==> src/rtl/usb_pkg.sv <==
// Shared constants and enums for the parametrised USB serial CRC engine.
package usb_pkg;

   localparam logic [4:0]  CRC5_POLY      = 5'h05;
   localparam logic [4:0]  CRC5_RESIDUAL  = 5'h0C;
   localparam logic [15:0] CRC16_POLY     = 16'h8005;
   localparam logic [15:0] CRC16_RESIDUAL = 16'h800D;

   typedef enum logic {
      CRC_GEN   = 1'b0,
      CRC_CHECK = 1'b1
   } crc_mode_t;

   typedef enum logic [1:0] {
      ST_IDLE   = 2'd0,
      ST_SHIFT  = 2'd1,
      ST_APPEND = 2'd2,
      ST_RESULT = 2'd3
   } crc_state_t;

endpackage

==> src/rtl/crc_lfsr_step.sv <==
// One bit-step of a left-shifting CRC register; fb_i selects whether POLY is folded in.
module crc_lfsr_step #(
   parameter int unsigned     W    = 16,
   parameter logic [W-1:0]    POLY = W'(16'h8005)
) (
   input  logic [W-1:0] crc_i,
   input  logic         fb_i,
   output logic [W-1:0] crc_o
);

   assign crc_o = {crc_i[W-2:0], 1'b0} ^ (fb_i ? POLY : '0);

endmodule

==> src/rtl/usb_crc_engine.sv <==
// Serial CRC generator/checker for USB token (CRC5) and data (CRC16) packets.
// Optional USB_CRC_ABORT_EN adds an abort input that returns the engine to IDLE.
module usb_crc_engine
   import usb_pkg::*;
#(
   parameter int unsigned  W        = 16,
   parameter logic [W-1:0] POLY     = W'(CRC16_POLY),
   parameter logic [W-1:0] RESIDUAL = W'(CRC16_RESIDUAL)
) (
   input  logic clk,
   input  logic rst_n,
   input  logic mode,
   input  logic start,
   input  logic s_in,
   input  logic s_valid,
   input  logic endr,
   input  logic pause,
`ifdef USB_CRC_ABORT_EN
   input  logic abort,
`endif
   output logic s_out,
   output logic s_out_valid,
   output logic busy,
   output logic done,
   output logic crc_ok,
   output logic crc_err
);

   localparam int unsigned CW = (W > 1) ? $clog2(W) : 1;

   crc_state_t    state_q;
   crc_mode_t     mode_q;
   logic [W-1:0]  crc_q;
   logic [W-1:0]  crc_d;
   logic [CW-1:0] cnt_q;
   logic          s_out_q;
   logic          s_out_valid_q;
   logic          busy_q;
   logic          done_q;
   logic          crc_ok_q;
   logic          crc_err_q;
   logic          fb_c;
   logic          abort_c;

`ifdef USB_CRC_ABORT_EN
   assign abort_c = abort;
`else
   assign abort_c = 1'b0;
`endif

   // APPEND shifts the register out with zero feedback
   assign fb_c = (state_q == ST_SHIFT) & (s_in ^ crc_q[W-1]);

   crc_lfsr_step #(
      .W    (W),
      .POLY (POLY)
   ) u_step (
      .crc_i (crc_q),
      .fb_i  (fb_c),
      .crc_o (crc_d)
   );

   always_ff @(posedge clk) begin
      if (rst_n) begin
         state_q       <= ST_IDLE;
         mode_q        <= CRC_GEN;
         crc_q         <= '1;
         cnt_q         <= '0;
         s_out_q       <= 1'b0;
         s_out_valid_q <= 1'b0;
         busy_q        <= 1'b0;
         done_q        <= 1'b0;
         crc_ok_q      <= 1'b0;
         crc_err_q     <= 1'b0;
      end else if (abort_c) begin
         state_q       <= ST_IDLE;
         s_out_valid_q <= 1'b0;
         busy_q        <= 1'b0;
         done_q        <= 1'b0;
         crc_ok_q      <= 1'b0;
         crc_err_q     <= 1'b0;
      end else if (!pause) begin
         done_q <= 1'b0;
         case (state_q)
            ST_IDLE: begin
               s_out_valid_q <= 1'b0;
               if (start) begin
                  crc_q     <= '1;
                  mode_q    <= crc_mode_t'(mode);
                  crc_ok_q  <= 1'b0;
                  crc_err_q <= 1'b0;
                  busy_q    <= 1'b1;
                  state_q   <= ST_SHIFT;
               end
            end
            ST_SHIFT: begin
               s_out_valid_q <= s_valid;
               if (s_valid) begin
                  s_out_q <= s_in;
                  crc_q   <= crc_d;
                  if (endr) begin
                     if (mode_q == CRC_GEN) begin
                        cnt_q   <= CW'(W - 1);
                        state_q <= ST_APPEND;
                     end else begin
                        state_q <= ST_RESULT;
                     end
                  end
               end
            end
            ST_APPEND: begin
               s_out_q       <= ~crc_q[W-1];
               s_out_valid_q <= 1'b1;
               crc_q         <= crc_d;
               cnt_q         <= cnt_q - CW'(1);
               if (cnt_q == '0) begin
                  done_q  <= 1'b1;
                  busy_q  <= 1'b0;
                  state_q <= ST_IDLE;
               end
            end
            ST_RESULT: begin
               s_out_valid_q <= 1'b0;
               crc_ok_q      <= (crc_q == RESIDUAL);
               crc_err_q     <= (crc_q != RESIDUAL);
               done_q        <= 1'b1;
               busy_q        <= 1'b0;
               state_q       <= ST_IDLE;
            end
            default: state_q <= ST_IDLE;
         endcase
      end
   end

   assign s_out       = s_out_q;
   assign s_out_valid = s_out_valid_q;
   assign busy        = busy_q;
   // a pending done pulse is held back while the stuffer stalls
   assign done        = done_q & ~pause;
   assign crc_ok      = crc_ok_q;
   assign crc_err     = crc_err_q;

endmodule

==> config.mk <==
export PLATFORM = ihp-sg13g2
export DESIGN_NAME = usb_crc_engine
export DESIGN_NICKNAME = d
export VERILOG_FILES = /design/src/rtl/usb_pkg.sv /design/src/rtl/crc_lfsr_step.sv /design/src/rtl/usb_crc_engine.sv
export SDC_FILE = /design/constraint.sdc
export NUM_CORES = 1
export LEC_CHECK = 0
export ABC_CLOCK_PERIOD_IN_PS = 1100
export BUFFER_PORTS_ARGS = -buffer_cell sg13g2_buf_2
export CORE_ASPECT_RATIO = 0.5
export CORE_UTILIZATION = 32
export CTS_CLUSTER_DIAMETER = 40
export DETAILED_ROUTE_END_ITERATION = 10
export PLACE_DENSITY = 0.49
export SYNTH_ARGS = -nofsm -noshare
export SYNTH_HDL_FRONTEND = slang
export SYNTH_SLANG_ARGS = --single-unit
==> constraint.sdc <==
create_clock -name clk -period 1.1 [get_ports clk]
set_clock_uncertainty 0.15 [all_clocks]
set_input_delay 0.055 -clock clk [delete_from_list [all_inputs] [get_ports clk]]
set_output_delay 0.055 -clock clk [all_outputs]
set_load 0.005 [all_outputs]
==> impl_table.tex, run 1 <==
\begin{tabular}{lr}
\hline
Metric & Value \\
\hline
\multicolumn{2}{l}{\textbf{Status}} \\
Outcome & complete, no violations \\
\multicolumn{2}{l}{\textbf{Detailed routing}} \\
Metal4 wire len & roughly 10 um \\
Number of design-rule violations left by the first detailed-router iteration & 54 \\
Total Metal3 wirelength after detailed routing & around 2100 um \\
Max Used Layer & Metal4 \\
Post-route DRC violation count & 0 \\
Routed wire length & 4840 um \\
Total vias in the final route & between 1000 and 1500 \\
Per-cell via count in the routed design & between 5 and 6 \\
Detail-routed net length per standard cell & about 18 um \\
Router iterations before antenna repair & 4 \\
Remaining antenna violation count & 0 \\
Metal2 wire length & about 2800 um \\
\multicolumn{2}{l}{\textbf{Global routing}} \\
Global-route wire length before repair & slightly above 8000 um \\
GR Util All Layers & 0.0427 \\
Via count of the first global-routing pass & 1405 \\
Gr ovfl total & 0 \\
Maximum number of pins on one net before global-route repair & 9 \\
Antenna violations before repair & 0 \\
\multicolumn{2}{l}{\textbf{Worst setup path}} \\
Critical path data arrival time & 1000 ps \\
Endpoint kind of the worst setup timing path & flop \\
Critical path start-end classification & input pin to flop \\
CP startpoint kind & input pin \\
Critical Path Fanout Max & 4 \\
Req. time, crit path & 1030 ps \\
\multicolumn{2}{l}{\textbf{Place}} \\
HPWL after DPL & between 3000 and 4000 um \\
Number of port buffers & 13 \\
Routability Congestion & 0.439 \\
\multicolumn{2}{l}{\textbf{STA}} \\
Final-report hold violation count & 0 \\
Worst slew margin relative to its limit & 0.904 \\
Slew at the pin closest to its max-slew limit & roughly 240 ps \\
RSZ-0062 raised after global routing & true \\
Final Setup Violations & 0 \\
Final setup TNS & 0 ps \\
Total count of max-transition violations in the final report & 0 \\
Fin crit period & approximately 1100 ps \\
Pins over their fanout limit & 0 \\
Fraction of the cycle the final worst path needs & 0.974 \\
Highest attainable clock frequency & between 900 and 1000 MHz \\
\multicolumn{2}{l}{\textbf{Clock network}} \\
Depth of the CTS H-tree & 3 \\
Number of buffers created by CTS & 9 \\
CTS root buf & buf\_4 \\
Clock sink total & 29 \\
Clock latency at the later pin of the worst-skew pair & 230 ps \\
Clock-pin slew on the worst setup and hold paths & approximately 40 ps \\
Clock tree from TritonCTS & built \\
Number of buffers on the longest clock path & 2 \\
\multicolumn{2}{l}{\textbf{Finish}} \\
Area occupied by multi-input gates & roughly 1100 um2 \\
Commonest cells after routing, fill and taps aside & tiehi, buf\_1, dfrbpq\_1 \\
Number of diodes & 0 \\
Fraction of layout instances using a drive strength above 1 & 0.168 \\
Number of nets in the layout & around 270 \\
Layout Utilization & 0.428 \\
Most common library cell in the layout ignoring fill and taps & tiehi \\
Area growth, synth to finish & 30.0\% \\
Filler instances & 530 \\
Sequential Area & approximately 1400 um2 \\
\multicolumn{2}{l}{\textbf{Yosys}} \\
Synthesized area divided by synthesized cell count & approximately 16 um2 \\
Top post-synthesis cells by area & dfrbpq\_1, a22oi\_1, or2\_1 \\
Mapped Cells & approximately 170 \\
Syn Std Cell Area & roughly 2800 um2 \\
Synth area leader & dfrbpq\_1 \\
Total number of yosys warnings & 1 \\
Register area share after synthesis & 0.513 \\
Flops \& latches, synth & 29 \\
Synth unique cells & 29 \\
Share of Yosys cell area claimed by the top area cell type & 0.513 \\
\multicolumn{2}{l}{\textbf{Power}} \\
Total power divided by cell area & between 600 and 700 nW/um2 \\
Reported leakage power & between 300 and 400 nW \\
Worst supply voltage drop on vdd & roughly 0.0035 V \\
\multicolumn{2}{l}{\textbf{Hold path}} \\
Worst hold-check path type & input pin to flop \\
\multicolumn{2}{l}{\textbf{Floorplan}} \\
Number of tap cells added at floorplan & 0 \\
Die Span X & approximately 170 um \\
I/O pin count & 14 \\
Floorplan die height & $\sim$100 um \\
Effective utilization at floorplan & 0.329 \\
Total Die Area & about 17000 um2 \\
Core region area & about 8400 um2 \\
Row count & 17 \\
\multicolumn{2}{l}{\textbf{Run}} \\
Reported max-cap violation count & 0 \\
\hline
\end{tabular}
## critical path, stage by stage
cell and delay, ps:
dlygate4sd3_1 350, buf_2 80, nand3_1 100, nor4_1 130, buf_2 130, nor3_1 40
nor4_1 120
## cell usage after synthesis
master,n
dfrbpq_1,29
or2_2,1
or2_1,13
nand4_1,4
nor3_1,10
a21oi_1,11
mux2_1,1
buf_1,3
inv_1,17
a21o_1,2
buf_4,2
xor2_1,1
nor2_1,11
buf_8,3
nor4_1,6
o21ai_1,9
buf_2,2
xnor2_1,1
nand2b_1,4
nand3_1,2
and3_1,3
nand2_1,6
tiehi,1
and2_1,2
nor2b_1,10
a21oi_2,1
a221oi_1,1
nand3b_1,1
a22oi_1,15
## final timing paths
| check | start | end | slack, ps | depth (start not counted) |
|---|---|---|---|---|
| worst max-delay path | endr | cnt_q[3] | 30 | 7 |
| worst min register to register | s_out | s_out | 150 | 2 |
| worst min-delay path | s_valid | state_q[0] | 50 | 4 |
| worst max register to register | state_q[1] | crc_q[5] | 30 | 6 |
## flip-flops by register name, summed over array words and instances (netlist names)
register / cells
done_q: 1
crc_ok: 1
crc_err: 1
s_out_valid: 1
mode_q: 1
s_out: 1
state_q: 2
crc_q: 16
cnt_q: 4
busy: 1
## metal layers
metal	up-vias	track usage
Metal5	-	0
Metal4	0	0
Metal3	6	0.0688
Metal2	562	0.107
Metal1	762	-
## area by class of cell
type	instances	share of cell area
clock buffers	13	0.0443
clock inverters	3	0.00453
inverters	17	0.0257
multi-input cells	115	0.318
flip-flops and latches	29	0.395
tie cells	29	0.0584
repair buffers	56	0.154
## power breakdown
group	switching, mW	internal (mW)	total, mW
Combinational	0.0963	0.0965	0.193
Clock	0.277	0.347	0.624
Sequential	0.0120	1.37	1.39
## cell families (layout without fill, tap and decap cells)
group / Yosys count / in the layout / share of synthesized area
simple gates: 73 / 73 / 0.240
flops: 29 / 29 / 0.513
xor+xnor: 2 / 2 / 0.0105
other cells: 1 / 29 / 0.00262
buf+inv: 27 / 89 / 0.0838
mux: 1 / 1 / 0.00655
compound gates: 39 / 39 / 0.144
## metrics by stage
step	worst slack, ps	instance area (um2)	instances	hold WS (ps)	power, mW
final	29.0	3610	262	54.2	2.20
after global routing	-60.3	3610	262	61.1	2.31
after CTS	0.286	3510	255	47.7	2.22
after detailed placement	3.78	3210	231	71.8	1.57
after global placement	-2.85	3210	231	72.1	1.57
after floorplan	10.7	2980	200	14.3	1.51
## repair_timing
item                                    in CTS  in global routing
hold buffers                                 7                  0
endpoints found under the setup margin       6                 23
pin swaps                                    2                 17
hold endpoints to repair                     7                  0
gates resized for setup                      0                 11
setup buffers                                1                  7
gates cloned                                 0                  0
Note: power is estimated with default switching activity, not from simulation.
==> run 2: changes to the inputs <==
ABC_CLOCK_PERIOD_IN_PS = 1340   (was 1100)
PLACE_DENSITY = 0.47   (was 0.49)
clock period = 1.34 ns   (was 1.1 ns; I/O delays follow)
==> run 2 against run 1 <==
  * Wire length shrank 4.4%
  * Non-clock buffer count fell by 21
  * Critical path depth shrank 2
  * Clock-buffer cell count decreased by 4
  * Sequential power down 18%
  * Die area is the same
  * Clock power decreased by 25%
  * Cell area fell by 8.1%
  * Combinational power fell by 35%
  * First-iteration DRC count increased by 46%
  * Flip-flop and latch count unchanged
  * Via count fell by 3.8%
  * Critical endpoint is now crc_q[7]
  * Largest power group unchanged
==> impl_table.tex, run 2 (synthesis gave the netlist of run 1 again) <==
\begin{tabular}{lr}
\hline
Metric & Value \\
\hline
\multicolumn{2}{l}{\textbf{Detailed routing}} \\
Number of design-rule violations left by the first detailed-router iteration & 79 (+46\%) \\
Metal2 wire length & 2380 um (-14\%) \\
Total Metal3 wirelength after detailed routing & 2210 um (+7.2\%) \\
Remaining antenna violation count & 0 (unchanged) \\
Metal4 wire len & 31 um (+210\%) \\
Routed wire length & 4620 um (-4.4\%) \\
Total vias in the final route & 1279 (-3.8\%) \\
Detail-routed net length per standard cell & 19.5 um (+5.6\%) \\
Post-route DRC violation count & 0 (unchanged) \\
Per-cell via count in the routed design & 5.40 (+6.3\%) \\
Router iterations before antenna repair & 4 (unchanged) \\
\multicolumn{2}{l}{\textbf{Place}} \\
Post-placement cell count & 220 (-4.8\%) \\
HPWL after DPL & 3480 um (-3.7\%) \\
Routability Congestion & 0.439 (about the same) \\
Number of port buffers & 13 (unchanged) \\
Placement-stage cell area & 3090 um2 (-3.9\%) \\
\multicolumn{2}{l}{\textbf{Finish}} \\
Largest registers ranked by flip-flop count & crc\_q (16), cnt\_q (4), state\_q (2) \\
Number of diodes & 0 (unchanged) \\
Number of nets in the layout & 244 (-7.9\%) \\
Area growth, synth to finish & 19.6\% \\
Non-filler cells, final & 237 (-9.5\%) \\
Post-route design area & 3310 um2 (-8.1\%) \\
Commonest cells after routing, fill and taps aside & dfrbpq\_1, tiehi, inv\_1 \\
Number of flip-flops under the largest register name & 16 (unchanged) \\
Reg with most FFs & crc\_q \\
Fraction of layout instances using a drive strength above 1 & 0.110 (-0.0582) \\
\multicolumn{2}{l}{\textbf{Global routing}} \\
Maximum number of pins on one net before global-route repair & 9 (unchanged) \\
Via count of the first global-routing pass & 1386 (-1.4\%) \\
Antenna violations before repair & 0 (unchanged) \\
Fraction of Metal4 tracks used by global routing & 0 (unchanged) \\
Fraction of Metal2 tracks used by global routing & 0.0985 (-0.00814) \\
Gr ovfl total & 0 (unchanged) \\
GR Util All Layers & 0.0417 (-0.00106) \\
Metal3 Usage GRT & 0.0712 (+0.00246) \\
Global-route wire length before repair & 7780 um (-4.0\%) \\
Global routing's busiest layer & Metal2 \\
\multicolumn{2}{l}{\textbf{Floorplan}} \\
Number of tap cells added at floorplan & 0 (unchanged) \\
Effective utilization at floorplan & 0.329 (unchanged) \\
Die Span X & 167 um (unchanged) \\
I/O pin count & 14 (unchanged) \\
Row count & 17 (unchanged) \\
Total Die Area & 16800 um2 (unchanged) \\
Floorplan die height & 101 um (unchanged) \\
Core region area & 8420 um2 (unchanged) \\
\multicolumn{2}{l}{\textbf{Power}} \\
Switching Power & 0.300 mW (-22\%) \\
Cell internal pwr & 1.43 mW (-21\%) \\
Switching share of total power & 0.173 (-0.00148) \\
Worst supply voltage drop on vdd & 0.00595 V (+72\%) \\
Total power divided by cell area & 523 nW/um2 (-14\%) \\
Reported leakage power & 330 nW (+4.9\%) \\
Overall power & 1.73 mW (-21\%) \\
Sequential share of power & 0.658 (+0.029) \\
Share of power burned in the clock network & 0.270 (-0.013) \\
Logic gate share of total power & 0.073 (-0.015) \\
\multicolumn{2}{l}{\textbf{Worst setup path}} \\
Critical Path Fanout Max & 8 (+4) \\
Critical path start-end classification & flop to flop \\
Reg-to-reg critical path startpoint & state\_q[0] \\
Start point of the critical path & state\_q[0] \\
Req. time, crit path & 1300 ps (+270 ps) \\
Endpoint kind of the worst setup timing path & flop \\
CP startpoint kind & flop \\
Critical path data arrival time & 1160 ps (+160 ps) \\
\multicolumn{2}{l}{\textbf{Clock network}} \\
Number of buffers created by CTS & 9 (unchanged) \\
Clock-pin slew on the worst setup and hold paths & 40 ps (about the same) \\
Depth of the CTS H-tree & 3 (unchanged) \\
Number of buffers inserted by post-CTS setup repair & 0 (-1) \\
Clock sink total & 29 (unchanged) \\
CTS root buf & buf\_4 \\
Clock tree from TritonCTS & built \\
Number of buffers on the longest clock path & 2 (unchanged) \\
Clock latency at the later pin of the worst-skew pair & 230 ps (about the same) \\
\multicolumn{2}{l}{\textbf{Status}} \\
Outcome & complete, no violations \\
\multicolumn{2}{l}{\textbf{Hold path}} \\
Worst hold-check path type & input pin to flop \\
Critical hold path startpoint & pause \\
\multicolumn{2}{l}{\textbf{STA}} \\
Fraction of the cycle the final worst path needs & 0.895 \\
Fin crit period & $\sim$1200 ps \\
Slew at the pin closest to its max-slew limit & 213 ps (-28.8 ps) \\
Worst hold-check slack & 7.61 ps (-46.6 ps) \\
Worst slew margin relative to its limit & 0.915 (+0.0115) \\
Total count of max-transition violations in the final report & 0 (unchanged) \\
RSZ-0062 raised after global routing & false \\
Pins over their fanout limit & 0 (unchanged) \\
Final-report hold violation count & 0 (unchanged) \\
Final setup TNS & 0 ps (unchanged) \\
Highest attainable clock frequency & $\sim$830 MHz \\
Final Setup Violations & 0 (unchanged) \\
\multicolumn{2}{l}{\textbf{Run}} \\
Reported max-cap violation count & 0 (unchanged) \\
\hline
\end{tabular}
## run 2: area by class of cell
cell class              count  area [um2]
fillers                   544        5110
flip-flops and latches     29        1420
multi-input cells         115        1110
repair buffers             35         332
tie cells                  29         210
clock buffers               9         131
inverters                  17        92.5
clock inverters             3        16.3
## run 2: metal layers
layer / part of all wire / vias up
Metal4: 0.0067 / 0
Metal5: 0 / -
Metal1: - / 713
Metal3: 0.48 / 8
Metal2: 0.51 / 558
## run 2: repair_timing
action                                 in CTS  in global routing
gates resized for setup                     0                  0
hold buffers                                5                  0
setup endpoints to repair                   0                  0
endpoints found under the hold margin       7                  0
## run 2: path summary, 6_finish.rpt
path / end / slack, ps / cells after the start
max: crc_q[7] / 140 / 5
min: state_q[0] / 8 / 3
min reg2reg: crc_err / 150 / 2
max reg2reg: crc_q[7] / 140 / 5
## run 2: stage by stage
stage / setup WS, ps / utilization
3_5_place_dp: 149 / 0.367
4_1_cts: 132 / 0.394
5_1_grt: 53.7 / 0.394
6_report: 141 / 0.394
2_1_floorplan: 225 / -
3_3_place_gp: 127 / 0.367
## run 2: power by group through the flow
stage,clock network (mW),logic [mW],registers (mW)
CTS,0.489,0.125,1.14
detailed placement,0,0.115,1.15
finish,0.468,0.126,1.14
global route,0.525,0.143,1.14
global placement,0,0.117,1.15
floorplan,0,0.0926,1.15
## run 2: worst max-delay path, cell delays in order (launching register included)
cell and delay, ps:
dfrbpq_1 260, nand3b_1 180, a21oi_2 160, buf_4 150, a22oi_1 70, or2_1 120
==> run 3: changes to the inputs <==
--- a/config.mk
+++ b/config.mk
@@ -13,4 +13,5 @@
 export DETAILED_ROUTE_END_ITERATION = 10
 export PLACE_DENSITY = 0.47
+export REMOVE_ABC_BUFFERS = 1
 export SYNTH_ARGS = -nofsm -noshare
 export SYNTH_HDL_FRONTEND = slang
==> constraint.sdc (replaced) <==
create_clock -name clk -period 1.34 [get_ports clk]
set_clock_uncertainty 0.15 [all_clocks]
set_input_delay 0.134 -clock clk [delete_from_list [all_inputs] [get_ports clk]]
set_output_delay 0.134 -clock clk [all_outputs]
set_load 0.005 [all_outputs]
==> run 3 against run 2 <==
  * Flip-flop and latch count unchanged
  * Hold slack gained 54 ps
  * Clock-buffer cell count is the same
  * Register-to-register slack is essentially flat
  * Critical path type is now input pin to flop
  * Cell area up 1.4%
  * Sequential share of layout area shrank 0.52 points
  * Largest cell class unchanged
  * Clock power grew 1%
==> impl_table.tex, run 3 (synthesis gave the netlist of run 1 again) <==
\begin{tabular}{lr}
\hline
Metric & Value \\
\hline
\multicolumn{2}{l}{\textbf{Status}} \\
Outcome & complete, no violations \\
\multicolumn{2}{l}{\textbf{Floorplan}} \\
Core region area & 8420 um2 (unchanged) \\
I/O pin count & 14 (unchanged) \\
Die Span X & 167 um (unchanged) \\
Effective utilization at floorplan & 0.329 (unchanged) \\
Floorplan die height & 101 um (unchanged) \\
Row count & 17 (unchanged) \\
Number of tap cells added at floorplan & 0 (unchanged) \\
Total Die Area & 16800 um2 (unchanged) \\
\multicolumn{2}{l}{\textbf{Power}} \\
Total power divided by cell area & 519 nW/um2 (-0.75\%) \\
Reported leakage power & 328 nW (-0.59\%) \\
Worst supply voltage drop on vdd & 0.00448 V (-25\%) \\
Overall power & 1.74 mW (+0.61\%) \\
\multicolumn{2}{l}{\textbf{STA}} \\
Final-report hold violation count & 0 (unchanged) \\
Worst slew margin relative to its limit & 0.911 (-0.00411) \\
Fraction of the cycle the final worst path needs & 0.937 (+0.0416) \\
Highest attainable clock frequency & 797 MHz (-4.4\%) \\
Pins over their fanout limit & 0 (unchanged) \\
Final setup TNS & 0 ps (unchanged) \\
Fin crit period & 1260 ps (+55.8 ps) \\
Worst hold-check slack & 61.7 ps (+54.1 ps) \\
Total count of max-transition violations in the final report & 0 (unchanged) \\
RSZ-0062 raised after global routing & false \\
Final Setup Violations & 0 (unchanged) \\
Slew at the pin closest to its max-slew limit & 223 ps (+10.3 ps) \\
\multicolumn{2}{l}{\textbf{Global routing}} \\
Via count of the first global-routing pass & 1331 (-4.0\%) \\
Maximum number of pins on one net before global-route repair & 9 (unchanged) \\
Gr ovfl total & 0 (unchanged) \\
GR Util All Layers & 0.0411 (-0.000528) \\
Antenna violations before repair & 0 (unchanged) \\
Global-route wire length before repair & 7730 um (-0.66\%) \\
\multicolumn{2}{l}{\textbf{Clock network}} \\
Clock sink total & 29 (unchanged) \\
Number of buffers on the longest clock path & 2 (unchanged) \\
Clock latency at the later pin of the worst-skew pair & 230 ps (about the same) \\
Depth of the CTS H-tree & 3 (unchanged) \\
Number of buffers created by CTS & 9 (unchanged) \\
Clock-pin slew on the worst setup and hold paths & 40 ps (about the same) \\
CTS root buf & buf\_4 \\
Clock tree from TritonCTS & built \\
\multicolumn{2}{l}{\textbf{Detailed routing}} \\
Per-cell via count in the routed design & 5.31 (-1.6\%) \\
Routed wire length & 4520 um (-2.1\%) \\
Router iterations before antenna repair & 3 (-1) \\
Post-route DRC violation count & 0 (unchanged) \\
Detail-routed net length per standard cell & 18.8 um (-3.7\%) \\
Number of design-rule violations left by the first detailed-router iteration & 50 (-37\%) \\
Total vias in the final route & 1280 (+0.078\%) \\
Remaining antenna violation count & 0 (unchanged) \\
\multicolumn{2}{l}{\textbf{Worst setup path}} \\
Reg-to-reg slack, setup & 150 ps (about the same) \\
Critical Path Fanout Max & 6 (-2) \\
Critical path start-end classification & input pin to flop \\
Reg-to-reg critical path startpoint & state\_q[1] \\
Number of buffer and inverter instances along the worst setup path & 3 (+2) \\
Crit path largest cell delay & 350 ps (+90 ps) \\
Req. time, crit path & 1300 ps (about the same) \\
Critical path data arrival time & 1220 ps (+60 ps) \\
Cell count of the worst reg-to-reg path & 5 (unchanged) \\
Cell class contributing the biggest share of worst-path delay & buffers and inverters \\
Cells along the critical path & dlygate4sd3\_1, buf\_2, nand3b\_1, a21oi\_2, buf\_1, a22oi\_1, or2\_1 \\
Endpoint kind of the worst setup timing path & flop \\
Crit-path slowest cell & dlygate4sd3\_1 \\
CP startpoint kind & input pin \\
Critical register-to-register path endpoint & crc\_q[13] \\
\multicolumn{2}{l}{\textbf{Place}} \\
Number of port buffers & 13 (unchanged) \\
Routability Congestion & 0.438 (-0.14\%) \\
Post-placement cell count & 223 (+1.4\%) \\
HPWL after DPL & 3360 um (-3.7\%) \\
\multicolumn{2}{l}{\textbf{Finish}} \\
Area growth, synth to finish & 21.2\% \\
Layout Utilization & 0.399 (+0.00539) \\
Non-filler cells, final & 241 (+1.7\%) \\
Most common library cell in the layout ignoring fill and taps & tiehi \\
Commonest cells after routing, fill and taps aside & tiehi, dfrbpq\_1, inv\_1 \\
Number of flip-flops under the largest register name & 16 (unchanged) \\
Reg with most FFs & crc\_q \\
Fraction of layout instances using a drive strength above 1 & 0.124 (+0.0148) \\
Largest registers ranked by flip-flop count & crc\_q (16), cnt\_q (4), state\_q (2) \\
Number of diodes & 0 (unchanged) \\
Number of nets in the layout & 248 (+1.6\%) \\
Filler instances & 545 (+0.18\%) \\
\multicolumn{2}{l}{\textbf{Hold path}} \\
Cell depth of the worst min-delay path & 4 (+1) \\
Critical hold path startpoint & start \\
Worst hold path endpoint & mode\_q \\
Worst hold-check path type & input pin to flop \\
\multicolumn{2}{l}{\textbf{Run}} \\
Reported max-cap violation count & 0 (unchanged) \\
\hline
\end{tabular}
==> run 3: cell types whose count changed in the layout (fill, tap and decap cells not counted), sizes merged <==
cell         change
buf              +5
dlygate4sd3      -1
==> run 3: area by class of cell <==
type	count	area (um2)	share of cell area
multi-input combinational	115	1120	0.334
clock buffer	9	131	0.0389
sequential	29	1420	0.423
inverter	17	92.5	0.0275
clock inverter	3	16.3	0.00486
tie	29	210	0.0626
timing repair buffer	39	365	0.109
==> run 3: worst max-delay path by stage <==
stage                    start        end  slack (ps)  cells after the start
floorplan           state_q[1]  crc_q[10]          40                      4
global placement    state_q[1]  crc_q[11]          90                      5
detailed placement  state_q[0]   crc_q[5]         110                      6
CTS                    s_valid   cnt_q[1]          60                      7
global route           s_valid  crc_q[14]          10                      7
finish                 s_valid  crc_q[13]          80                      7
==> run 3: power breakdown <==
group | switching (mW) | internal, mW
clock | 0.223 | 0.252
sequential | 0.0125 | 1.13
combinational | 0.0707 | 0.0573
total | 0.306 | 1.44
==> run 3: worst register-to-register path: stages, from the launching register on <==
cell	delay (ps)
dfrbpq_1	250
nand2b_1	160
a21oi_2	180
buf_1	150
a22oi_1	80
or2_1	110
==> run 3: repair_timing <==
item | CTS | global route
hold endpoints to repair | 4 | 0
resized for setup | 0 | 3
setup buffers | 0 | 2
hold buffers | 4 | 0
endpoints found under the setup margin | 0 | 14
==> run 3: per-stage QoR <==
step	setup slack [ps]	instance area (um2)
finish	84.8	3360
global route	11.7	3360
CTS	58.9	3330
detailed placement	112	3120
global placement	92.0	3120
floorplan	41.0	2840
==> run 3: per-layer routing <==
| metal | vias to the layer above | wire length [um] | GRT usage |
|---|---|---|---|
| Metal3 | 0 | 1940 | 0.0626 |
| Metal5 | - | 0 | 0 |
| Metal4 | 0 | 0 | 0 |
| Metal1 | 722 | - | - |
| Metal2 | 558 | 2590 | 0.107 |
